File: src/rtl/tt_um_hoene_led_bit_decoder.sv
// Smart-LED bit decoder.
// Takes the de-glitched data line and measures each high pulse to classify it as
// a 0 or 1 bit. Bits are packed MSB-first into 24-bit pixel words, which are
// offered downstream over a valid/ready handshake. A long low gap ends the frame,
// and a high level lasting that long is treated as a line fault.
module tt_um_hoene_led_bit_decoder #(
  parameter int unsigned CNT_WIDTH     = 12,
  parameter int unsigned BIT_THRESHOLD = 30,
  parameter int unsigned RESET_CYCLES  = 2500
) (
  input  logic        clk,
  input  logic        rst,
  input  logic        in,
  output logic [23:0] data,
  output logic        data_valid,
  input  logic        data_ready,
  output logic        frame_end,
  output logic        in_sync,
  output logic        overrun
);

  // Line-tracking states.
  localparam logic [1:0] ST_SYNC = 2'd0;  // waiting for a reset-length low gap
  localparam logic [1:0] ST_GAP  = 2'd1;  // synchronised, idle low between frames
  localparam logic [1:0] ST_HIGH = 2'd2;  // measuring a high pulse
  localparam logic [1:0] ST_LOW  = 2'd3;  // measuring the low after a bit

  localparam logic [CNT_WIDTH-1:0] CNT_ONE    = {{(CNT_WIDTH-1){1'b0}}, 1'b1};
  localparam logic [CNT_WIDTH-1:0] CNT_MAX    = {CNT_WIDTH{1'b1}};
  localparam logic [CNT_WIDTH-1:0] GAP_LEN    = CNT_WIDTH'(RESET_CYCLES);
  localparam logic [CNT_WIDTH-1:0] ONE_LEN    = CNT_WIDTH'(BIT_THRESHOLD);
  localparam logic [4:0]           LAST_BIT   = 5'd23;

  logic [1:0]           state_q, state_d;
  logic [CNT_WIDTH-1:0] cnt_q, cnt_d;
  logic [4:0]           bit_cnt_q, bit_cnt_d;
  logic [22:0]          shift_q, shift_d;
  logic [23:0]          data_q, data_d;
  logic                 data_valid_q, data_valid_d;
  logic                 frame_end_q, frame_end_d;
  logic                 overrun_q, overrun_d;

  logic [CNT_WIDTH-1:0] cnt_inc;
  logic                 cnt_at_gap;
  logic                 bit_strobe;
  logic                 bit_value;
  logic                 word_done;

  // Saturating increment of the pulse/gap counter; the limit check uses the
  // post-increment value so a run of L samples is recognised on its L-th sample.
  always_comb begin
    cnt_inc    = (cnt_q == CNT_MAX) ? cnt_q : cnt_q + CNT_ONE;
    cnt_at_gap = (cnt_inc >= GAP_LEN);
  end

  // Line state machine: pulse measurement, bit classification, gap/fault detection.
  always_comb begin
    state_d     = state_q;
    cnt_d       = cnt_q;
    frame_end_d = 1'b0;
    bit_strobe  = 1'b0;
    bit_value   = 1'b0;
    case (state_q)
      ST_SYNC: begin
        if (in) begin
          cnt_d = '0;
        end else begin
          cnt_d = cnt_inc;
          if (cnt_at_gap) begin
            state_d = ST_GAP;
          end
        end
      end
      ST_GAP: begin
        if (in) begin
          cnt_d   = CNT_ONE;
          state_d = ST_HIGH;
        end
      end
      ST_HIGH: begin
        if (in) begin
          cnt_d = cnt_inc;
          if (cnt_at_gap) begin
            // Stuck-high line: drop back to hunting for a clean gap.
            cnt_d   = '0;
            state_d = ST_SYNC;
          end
        end else begin
          // cnt_q holds the full high length here, so classify on it directly.
          bit_strobe = 1'b1;
          bit_value  = (cnt_q >= ONE_LEN);
          cnt_d      = CNT_ONE;
          state_d    = ST_LOW;
        end
      end
      default: begin  // ST_LOW
        if (!in) begin
          cnt_d = cnt_inc;
          if (cnt_at_gap) begin
            frame_end_d = 1'b1;
            state_d     = ST_GAP;
          end
        end else begin
          cnt_d   = CNT_ONE;
          state_d = ST_HIGH;
        end
      end
    endcase
  end

  // Bit assembly into the shift register; a fault or frame gap discards the partial word.
  always_comb begin
    bit_cnt_d = bit_cnt_q;
    shift_d   = shift_q;
    word_done = bit_strobe && (bit_cnt_q == LAST_BIT);
    if ((state_q == ST_HIGH) && in && cnt_at_gap) begin
      bit_cnt_d = '0;
    end else if (frame_end_d) begin
      bit_cnt_d = '0;
    end else if (bit_strobe) begin
      if (word_done) begin
        bit_cnt_d = '0;
      end else begin
        bit_cnt_d = bit_cnt_q + 5'd1;
        shift_d   = {shift_q[21:0], bit_value};
      end
    end
  end

  // Output word handshake: load when the slot is free or being drained this cycle,
  // otherwise keep the held word and flag the loss.
  always_comb begin
    data_d       = data_q;
    data_valid_d = data_valid_q;
    overrun_d    = overrun_q;
    if (word_done) begin
      if (!data_valid_q || data_ready) begin
        data_d       = {shift_q, bit_value};
        data_valid_d = 1'b1;
      end else begin
        overrun_d = 1'b1;
      end
    end else if (data_valid_q && data_ready) begin
      data_valid_d = 1'b0;
    end
  end

  // State and output registers.
  always_ff @(posedge clk) begin
    if (rst) begin
      state_q      <= ST_SYNC;
      cnt_q        <= '0;
      bit_cnt_q    <= '0;
      shift_q      <= '0;
      data_q       <= '0;
      data_valid_q <= 1'b0;
      frame_end_q  <= 1'b0;
      overrun_q    <= 1'b0;
    end else begin
      state_q      <= state_d;
      cnt_q        <= cnt_d;
      bit_cnt_q    <= bit_cnt_d;
      shift_q      <= shift_d;
      data_q       <= data_d;
      data_valid_q <= data_valid_d;
      frame_end_q  <= frame_end_d;
      overrun_q    <= overrun_d;
    end
  end

  assign data       = data_q;
  assign data_valid = data_valid_q;
  assign frame_end  = frame_end_q;
  assign overrun    = overrun_q;
  assign in_sync    = (state_q != ST_SYNC);

endmodule

File: config.mk
export PLATFORM = ihp-sg13g2
export DESIGN_NAME = tt_um_hoene_led_bit_decoder
export DESIGN_NICKNAME = d
export VERILOG_FILES = /design/src/rtl/tt_um_hoene_led_bit_decoder.sv
export SDC_FILE = /design/constraint.sdc
export NUM_CORES = 1
export LEC_CHECK = 0
export ABC_CLOCK_PERIOD_IN_PS = 1600
export BUFFER_PORTS_ARGS = -buffer_cell sg13g2_buf_1
export CORE_MARGIN = 20
export CORE_UTILIZATION = 59
export DETAILED_ROUTE_END_ITERATION = 7
export GPL_ROUTABILITY_DRIVEN = 0
export PLACE_DENSITY = 0.82
export REMOVE_ABC_BUFFERS = 1
export SLEW_MARGIN = 20
export SYNTH_ARGS = -nofsm -noshare
export SYNTH_HDL_FRONTEND = slang
export SYNTH_SLANG_ARGS = --single-unit
File: constraint.sdc
create_clock -name clk -period 1.6 [get_ports clk]
set_clock_uncertainty 0.1 [all_clocks]
set_input_delay 0.16 -clock clk [delete_from_list [all_inputs] [get_ports clk]]
set_output_delay 0.16 -clock clk [all_outputs]
set_load 0.02 [all_outputs]
==> metrics.md, run 1 <==
| Metric | Value |
|---|---|
| Max-fanout violation count | 1 |
| Pleak | between 150 and 200 nW |
| Clock Pin Slew Worst Setup and Hold Paths | 30 ps |
| IO Port Bufs | 31 |
| Final net count | 529 |
| CTS HTree Levels | 4 |
| Largest net degree at the start of global routing | 17 |
| Slowest stage delay, CP | ~240 ps |
| Final setup viols | 0 |
| Drt drc | 0 |
| Count of different cell masters after synthesis | 31 |
| Worst relative slew slack | between 80% and 90% |
| CTS tree | built |
| Buffers & Inverters on Critical Path | 1 |
| Critical path type | register to register |
| Avg Cell Area, Syn | ~16 um^2 |
| FP Rows | 26 |
| CP top delay family | compound AO/OA/AOI/OAI gates |
| Origin of the worst min-delay path | overrun |
| Hold Slack | around 180 ps |
| Period utilization | a little over 90% |
| Initial antenna violation count | 0 |
| Worst-Skew Late Latency | 330 ps |
| Max capacitance violation total | 0 |
| Final min period | 1490 ps |
| Die area | 20100 um^2 |
| Slowest CP cell | dfrbpq_1 |
| Final Util | between 70% and 80% |
| Switching part of the total | around 14% |
| Arrival time worst endpoint | approximately 1600 ps |
| CTS sink count | a little under 70 |
| RSZ-0062 raised after global routing | no |
| #FFs+latches synth | slightly below 70 |
| Antenna-violating nets left | 0 |
| Finished Cell Area | about 7500 um^2 |
| Most common cell on crit path | a221oi_1 |
| Share of cells above drive strength 1 | approximately 6.4% |
| Maximum clock frequency | 0.670 GHz |
| Routed len/inst | a little under 20 um |
| Max-slew violation count | 0 |
| Cell Pwr Density | about 490 nW/um^2 |
| Syn-to-layout area delta | 22.5% |
| Setup TNS | 0 ps |
| N_diodes | 0 |
| Comb pwr share | under 10% |
| Register share of total power | 63.9% |
| CP required | approximately 1700 ps |
| Min-Delay Path Class | register to register |
| Dpl cell area | between 6000 and 7000 um^2 |
| FF-to-FF Start | cnt_q[3] |
| CORE AREA | around 10000 um^2 |
| Clock Path Buffers | 2 |
| Clock power share | about a third |
| Clock root cell | buf_4 |
| First-pass GRT wire length | between 15 and 20 mm |
| CP max FO | 7 |
| Outcome | complete, but fails checks |
| Vias in the first global route | about 3000 |
| Failing checks | fanout limit |
| Sw power | around 0.53 mW |
| HPWL after DPL | approximately 8 mm |
| Critical Path Source | cnt_q[3] |
| Cell count after synthesis | 387 |
| Drt first pass iters | 4 |
| CTS buffer count | 17 |
| Drt via density | between 5 and 6 |
| Peak VDD IR | about 0.0055 V |
| Detailed Route WL | roughly 10 mm |
| Via count | between 2000 and 3000 |
| Gr ovfl total | 0 |
| Tightest Pin Transition | between 200 and 300 ps |
| Starting density of the core | 61.4% |
| Pint | between 3 and 4 mW |
| Crit path cell chain | nand3_1 > buf_4 > or4_1 > a221oi_1 > nand3b_1 > a21o_1 > a221oi_1 |
| DIE HEIGHT | roughly 140 um |
| DRT iter0 DRCs | just under 200 |
| Mapped cell area | approximately 6100 um^2 |
| DIE WIDTH | approximately 140 um |
| Startpoint Class | register |
| CP endpoint kind | register |
| Yosys warns | 1 |
| Final Hold Viols | 0 |
| Gr usage total | 7.55% |
| IO Count | 32 |
| Sequential fraction of the synthesis area | 55.3% |
| Tap Count | 0 |
## through the flow
step                setup slack [ps]  power [mW]  instances
global placement                 149        2.42        502
floorplan                        115        2.39        435
detailed placement              32.2        2.42        502
CTS                             16.5        3.68        533
finish                           108        3.66        534
global route                    13.8        3.76        534
## kinds of logic (layout without fill, tap and decap cells)
group / count (synthesis) / count (layout) / synth area share (%)
XOR/XNOR: 2 / 2 / 0.475
AND/OR/NAND/NOR: 198 / 198 / 26.9
AO/OA/AOI/OAI: 88 / 88 / 13.7
flip-flops: 69 / 69 / 55.3
other: 1 / 69 / 0.119
buffers and inverters: 29 / 108 / 3.47
## layout make-up
cell class | instances | area [um^2]
flip-flops and latches | 69 | 3380
multi-input cells | 288 | 2520
fillers | 443 | 2470
repair buffers | 71 | 581
tie cells | 69 | 501
clock buffers | 17 | 392
clock inverters | 11 | 59.9
inverters | 9 | 50.8
## path summary, 6_finish.rpt
path,depth (start not counted),slack (ps),to
setup / recovery,7,110,cnt_q[4]
hold / removal,2,180,overrun
setup reg to reg,7,110,cnt_q[4]
hold reg to reg,2,180,overrun
## synth_stat cells
cell type,instances,area [um^2]
and2_1,12,109
buf_1,14,102
nor4_1,1,10.9
buf_4,1,14.5
xor2_1,2,29.0
nand3b_1,1,12.7
a22oi_1,2,21.7
nor2_1,22,160
nand2b_1,10,90.7
or3_2,1,14.5
buf_2,5,45.4
nand3_1,10,90.7
nand2_1,103,748
or4_1,2,29.0
nor2b_2,1,12.7
a221oi_1,5,72.6
nand4_1,4,43.5
dfrbpq_1,69,3380
or2_1,2,18.1
or4_2,1,16.3
a21o_1,3,38.1
nand2b_2,1,14.5
a21oi_1,62,562
nor3_1,16,145
inv_1,8,43.5
o21ai_1,16,145
and3_1,3,38.1
nor2b_1,5,45.4
tiehi,1,7.26
and4_1,3,43.5
inv_2,1,7.26
## power groups by stage
stage	combinational [mW]	sequential [mW]	clock [mW]
4_1_cts	0.0626	2.34	1.28
5_1_grt	0.0752	2.33	1.35
6_report	0.0666	2.34	1.25
3_3_place_gp	0.0579	2.36	0
3_5_place_dp	0.0581	2.36	0
2_1_floorplan	0.0303	2.36	0
## placed cells by master, fill, tap and decap left out, types with 10 or more instances in the layout
cell / instances
a21oi_1: 62
and2_1: 11
buf_1: 58
buf_8: 17
dfrbpq_1: 69
inv_1: 19
nand2_1: 103
nand2b_1: 10
nand3_1: 10
nor2_1: 22
nor3_1: 15
o21ai_1: 16
tiehi: 69
## worst reg2reg max path, stage delays in order, from the launching register on
cell      delay (ps)
dfrbpq_1         240
nand3_1          110
buf_4            100
or4_1            200
a221oi_1         170
nand3b_1         140
a21o_1           220
a221oi_1          70
## per-layer routing
| metal | wire length, um | share of wire (%) | vias up | track usage, % |
|---|---|---|---|---|
| Metal3 | 4070 | 39 | 72 | 10.6 |
| Metal2 | 5940 | 57 | 1291 | 20.9 |
| Metal4 | 349 | 3.4 | 0 | 0 |
| Metal5 | 0 | 0 | - | 0 |
| Metal1 | - | - | 1588 | - |
## sequential cells by signal (all words and copies together) (netlist names)
name	count
overrun	1
frame_end	1
shift_q	23
data	24
bit_cnt_q	5
state_q	2
data_valid	1
cnt_q	12
## timing repair
action	4_1_cts	5_1_grt
hold buffers	3	0
resized for setup	0	2
hold endpoints to repair	2	0
setup endpoints to repair	0	31
setup buffers	0	1
No activity file was read; power rests on OpenSTA's default activity.
==> inputs of run 2 (changes only) <==
--- a/config.mk
+++ b/config.mk
@@ -5,13 +5,13 @@
 export SDC_FILE = /design/constraint.sdc
 export NUM_CORES = 1
 export LEC_CHECK = 0
-export ABC_CLOCK_PERIOD_IN_PS = 1600
+export ABC_CLOCK_PERIOD_IN_PS = 1900
 export BUFFER_PORTS_ARGS = -buffer_cell sg13g2_buf_1
 export CORE_MARGIN = 20
-export CORE_UTILIZATION = 59
+export CORE_UTILIZATION = 55
 export DETAILED_ROUTE_END_ITERATION = 7
 export GPL_ROUTABILITY_DRIVEN = 0
-export PLACE_DENSITY = 0.82
+export PLACE_DENSITY = 0.77
 export REMOVE_ABC_BUFFERS = 1
 export SLEW_MARGIN = 20
 export SYNTH_ARGS = -nofsm -noshare
==> constraint.sdc (replaced) <==
create_clock -name clk -period 1.9 [get_ports clk]
set_clock_uncertainty 0.1 [all_clocks]
set_input_delay 0.19 -clock clk [delete_from_list [all_inputs] [get_ports clk]]
set_output_delay 0.19 -clock clk [all_outputs]
set_load 0.02 [all_outputs]
==> run 2 against run 1 <==
The flow still finishes with violations (fanout limit). Non-clock buffer count down 9. Cell area down 1.6%. Sequential cell count unchanged.
==> metrics.md, run 2 (synthesized netlist as in run 1, its figures left out) <==
| Metric | Value |
|---|---|
| Outcome | complete, but fails checks |
| Failing checks | fanout limit |
| DIE HEIGHT | 145 um |
| Starting density of the core | 57.0% |
| Drt first pass iters | 4 |
| CTS tree | built |
| CTS sink count | between 60 and 70 |
| Max-fanout violation count | 1 |
| Tightest Pin Transition | 285 ps |
| Arrival time worst endpoint | between 1500 and 2000 ps |
| # hold bufs at CTS | 0 |
| Slowest CP cell | nand3_1 |
| Largest register FFs | 24 |
| Slowest stage delay, CP | 260 ps |
| HPWL after DPL | around 7.8 mm |
| Vias in the first global route | between 2000 and 3000 |
| Min-Delay Path Class | input pin to register |
| Non-Filler Instances | about 530 |
| Tap Count | 0 |
| Commonest non-fill, non-tap cell in the layout | nand2_1 |
| Antenna-violating nets left | 0 |
| Drt drc | 0 |
| Largest net degree at the start of global routing | 17 |
| IO Count | 32 |
| DIE WIDTH | 145 um |
| Initial antenna violation count | 0 |
| Post-CTS Resized | 0 |
| N_diodes | 0 |
| Pleak | around 240 nW |
| Comb pwr share | 1.6% |
| Max capacitance violation total | 0 |
| Final setup viols | 0 |
| Metal2 Routed Length | approximately 5.7 mm |
| CTS HTree Levels | 4 |
| Worst relative slew slack | between 80% and 90% |
| Clock power share | 34.3% |
| Clock root cell | buf_4 |
| Placed Cells incl. Taps | 497 |
| Drt via density | between 5 and 6 |
| Peak VDD IR | between 0.01 and 0.015 V |
| CTS buffer count | 17 |
| IO Port Bufs | 31 |
| Final Hold Viols | 0 |
| Sw power | between 0.4 and 0.5 mW |
| Final min period | approximately 1600 ps |
| Final net count | between 500 and 600 |
| CORE AREA | 10700 um^2 |
| Syn-to-layout area delta | 20.5% |
| Metal4 WL post-DR | approximately 260 um |
| Routed wl Metal3 | between 4 and 5 mm |
| Cell Pwr Density | approximately 420 nW/um^2 |
| Setup Buffers After CTS | 0 |
| Pint | approximately 2.6 mW |
| Critical path type | register to register |
| Buffers & Inverters on Critical Path | 0 |
| Setup TNS | 0 ps |
| CP max FO | 7 |
| Via count | between 2000 and 3000 |
| Detailed Route WL | about 10 mm |
| Register share of total power | between 60% and 70% |
| Gr usage total | 6.89% |
| Hold Slack | roughly 33 ps |
| Worst-Skew Late Latency | 330 ps |
| First-pass GRT wire length | 17.0 mm |
| Startpoint Class | register |
| Period utilization | a little under nine tenths |
| CP required | 1990 ps |
| Maximum clock frequency | a little over 0.6 GHz |
| Share of cells above drive strength 1 | under 10% |
| Final Util | 68.6% |
| Die area | 21100 um^2 |
| Power, Total | 3.07 mW |
| Most frequent cells in the layout | 103 x nand2_1, 69 x dfrbpq_1, 69 x tiehi, 62 x a21oi_1, 59 x buf_1 |
| Max-slew violation count | 0 |
| Most common cell on crit path | a221oi_1 |
| CP top delay family | simple AND/OR/NAND/NOR gates |
| Clock Path Buffers | 2 |
| Routed len/inst | 19.4 um |
| FP Rows | 27 |
| Highest metal used | Metal4 |
| RSZ-0062 raised after global routing | no |
| Clock Pin Slew Worst Setup and Hold Paths | 30 ps |
| Gr ovfl total | 0 |
| Switching part of the total | 14.4% |
| CP endpoint kind | register |
| Crit path cell chain | nand3_1 > or4_1 > a221oi_1 > nand3b_1 > a21o_1 > a221oi_1 |
| DRT iter0 DRCs | between 200 and 250 |
run 2: cell count changes in the layout (fill, tap and decap cells not counted):
cell,change
buf_2,-7
dlygate4sd3_1,-3
and2_1,+1
and2_2,-1
buf_1,+1
buf_4,+1
buf_8,-1
nor3_1,+1
nor3_2,-1
run 2: worst register-to-register path: stages (launching register included):
cell and delay [ps]:
dfrbpq_1 230, nand3_1 260, or4_1 260, a221oi_1 200, nand3b_1 150, a21o_1 210
a221oi_1 70
run 2: power by group through the flow:
stage / sequential [mW] / combinational (mW) / clock, mW
floorplan: 1.99 / 0.0255 / 0
global placement: 1.99 / 0.0471 / 0
detailed placement: 1.99 / 0.0471 / 0
CTS: 1.97 / 0.0471 / 1.07
global route: 1.97 / 0.0574 / 1.13
finish: 1.97 / 0.0500 / 1.05
run 2: cell type report:
type                            count  area, um^2
Timing Repair Buffer               62         466
Sequential cell                    69        3380
Inverter                            9        50.8
Clock buffer                       17         392
Multi-Input combinational cell    288        2510
Fill cell                         533        3370
Clock inverter                     11        59.9
Tie cell                           69         501
run 2: per-stage QoR:
stage	setup WS (ps)	cell area [um^2]
2_1_floorplan	415	6440
3_3_place_gp	298	6910
3_5_place_dp	279	6910
4_1_cts	278	7360
5_1_grt	158	7360
6_report	279	7360
run 2: worst paths after layout:
check	slack (ps)	end	from	depth (start not counted)
worst min-delay path	30	data_valid	data_ready	3
worst max register to register	280	cnt_q[9]	cnt_q[3]	6
worst min register to register	200	data[10]	data[10]	2
worst max-delay path	280	cnt_q[9]	cnt_q[3]	6
run 2: per-layer routing:
metal	vias up	global-route usage [%]
Metal1	1564	-
Metal4	0	0.152
Metal5	-	0
Metal3	41	9.78
Metal2	1326	18.8
==> inputs of run 3 (changes only) <==
--- a/config.mk
+++ b/config.mk
@@ -12,7 +12,6 @@
 export DETAILED_ROUTE_END_ITERATION = 7
 export GPL_ROUTABILITY_DRIVEN = 0
 export PLACE_DENSITY = 0.77
-export REMOVE_ABC_BUFFERS = 1
 export SLEW_MARGIN = 20
 export SYNTH_ARGS = -nofsm -noshare
 export SYNTH_HDL_FRONTEND = slang
==> run 3 against run 2 <==
Worst setup slack got worse by 30 ps. Sequential share of layout area is 0.11 points lower. Cell area grew 0.25%. The run still ends with fanout limit unresolved. Worst hold slack got worse by 8.5 ps. Fmax fell by 1.8%. Wire length shrank 0.87%. Register-to-register slack worse by 30 ps.
==> metrics.md, run 3 (synthesized netlist as in run 1, its figures left out) <==
| Metric | Value |
|---|---|
| Drt via density | around 5.5 |
| GRT Max-Usage Layer | Metal2 |
| Setup TNS | 0 ps |
| Share of cells above drive strength 1 | ~4.6% |
| N_diodes | 0 |
| DIE HEIGHT | about 150 um |
| Via count | ~2900 |
| Gr ovfl total | 0 |
| Antenna-violating nets left | 0 |
| Vias in the first global route | 2896 |
| HPWL after DPL | 7.79 mm |
| Max-slew violation count | 0 |
| Commonest non-fill, non-tap cell in the layout | nand2_1 |
| Pleak | ~240 nW |
| Flip-flop and latch area | about 3400 um^2 |
| Tap Count | 0 |
| Starting density of the core | a little under three fifths |
| CTS buffer count | 17 |
| Post-CTS Resized | 0 |
| Critical path type | register to register |
| Clock Pin Slew Worst Setup and Hold Paths | around 30 ps |
| Finished Cell Area | approximately 7400 um^2 |
| Comb pwr share | under 10% |
| Metal3 Use GR | 9.60% |
| Worst relative slew slack | between 80% and 90% |
| Hold Path Stages | 3 |
| Largest net degree at the start of global routing | 17 |
| Drt first pass iters | 4 |
| Dpl cell area | approximately 6900 um^2 |
| Drt drc | 0 |
| Slowest stage delay, CP | between 200 and 300 ps |
| Slowest CP cell | nand3_1 |
| Cell Pwr Density | around 420 nW/um^2 |
| CTS tree | built |
| CP max FO | 7 |
| RSZ-0062 raised after global routing | no |
| Gr usage total | 6.73% |
| Syn-to-layout area delta | 20.8% |
| Tightest Pin Transition | about 350 ps |
| Arrival time worst endpoint | around 1700 ps |
| Largest register FFs | 24 |
| Register share of total power | 64.1% |
| Metal4 GRT Util | 0% |
| First-pass GRT wire length | between 15 and 20 mm |
| Worst R2R Setup Slack | approximately 250 ps |
| Maximum clock frequency | between 0.6 and 0.7 GHz |
| Clock Path Buffers | 2 |
| Pint | roughly 2.6 mW |
| Initial antenna violation count | 0 |
| Max capacitance violation total | 0 |
| Outcome | complete, but fails checks |
| Switching part of the total | between 10% and 20% |
| IO Count | 32 |
| CP endpoint kind | register |
| Final min period | 1650 ps |
| Clock root cell | buf_4 |
| Most common cell on crit path | a221oi_1 |
| DRT iter0 DRCs | between 100 and 150 |
| R2r worst-path depth | 6 |
| GR Util Metal2 | roughly 18% |
| Final Hold Viols | 0 |
| Routed len/inst | between 15 and 20 um |
| CORE AREA | 10700 um^2 |
| Crit path cell chain | nand3_1 > nor2_1 > a221oi_1 > nand3b_1 > a21o_1 > a221oi_1 |
| Min-Delay Path Class | input pin to register |
| Peak VDD IR | approximately 0.0053 V |
| Final setup viols | 0 |
| Worst-Skew Late Latency | between 300 and 400 ps |
| Period utilization | 86.9% |
| Sw power | between 0.4 and 0.5 mW |
| Final net count | ~520 |
| CTS sink count | between 60 and 70 |
| Detailed Route WL | 10.1 mm |
| Most frequent cells in the layout | 103 x nand2_1, 69 x dfrbpq_1, 69 x tiehi, 62 x a21oi_1, 60 x buf_1 |
| Multi-input logic area | 2510 um^2 |
| Failing checks | fanout limit |
| CP required | slightly below 2000 ps |
| Max-fanout violation count | 1 |
| CTS HTree Levels | 4 |
| IO Port Bufs | 31 |
| Clock power share | about a third |
| Die area | ~21000 um^2 |
| FP Rows | 27 |
| Fillers | between 500 and 600 |
| Startpoint Class | register |
| DIE WIDTH | 145 um |
run 3: area by class of cell:
cell class | count | area share, %
timing repair buffer | 63 | 6.57
multi-input combinational | 288 | 34.0
sequential | 69 | 45.8
clock buffer | 17 | 5.31
inverter | 9 | 0.688
tie | 69 | 6.79
clock inverter | 11 | 0.811
run 3: timing repair:
action                                 4_1_cts  5_1_grt
setup endpoints to repair                    0        0
endpoints found under the hold margin        1        0
hold buffers                                 1        0
setup buffers                                0        0
run 3: metrics by stage:
stage	instances	total power [mW]	util, %	setup WS (ps)	hold slack, ps
after global placement	497	2.04	64.4	348	174
after floorplan	455	2.03	-	493	173
after detailed placement	497	2.04	64.4	293	184
after CTS	526	3.09	68.8	272	9.69
final	526	3.07	68.8	249	25.0
after global routing	526	3.16	68.8	114	12.8
run 3: worst paths after layout:
check / start / end
worst max-delay path: cnt_q[3] / cnt_q[9]
worst min-delay path: data_ready / data_valid
worst max register to register: cnt_q[3] / cnt_q[9]
worst min register to register: data[15] / data[15]
run 3: power groups by stage:
stage                     Combinational [mW]  Sequential [mW]  Clock, mW
after global placement                0.0469             1.99          0
after detailed placement              0.0475             1.99          0
final                                 0.0524             1.97       1.05
after CTS                             0.0489             1.97       1.07
after global routing                  0.0593             1.97       1.14
after floorplan                       0.0375             1.99          0
run 3: critical path, delay by kind of cell, from the launching register on:
family,cells,cell delay (ps)
AOI/OAI and AO/OA,3,520
DFF,1,240
and+or+nand+nor,3,650
run 3: metal layers:
layer	up-vias	part of all wire, %	wire [um]
Metal4	0	2.5	249
Metal3	63	39	3910
Metal2	1277	59	5950
Metal1	1565	-	-
Metal5	-	0	0
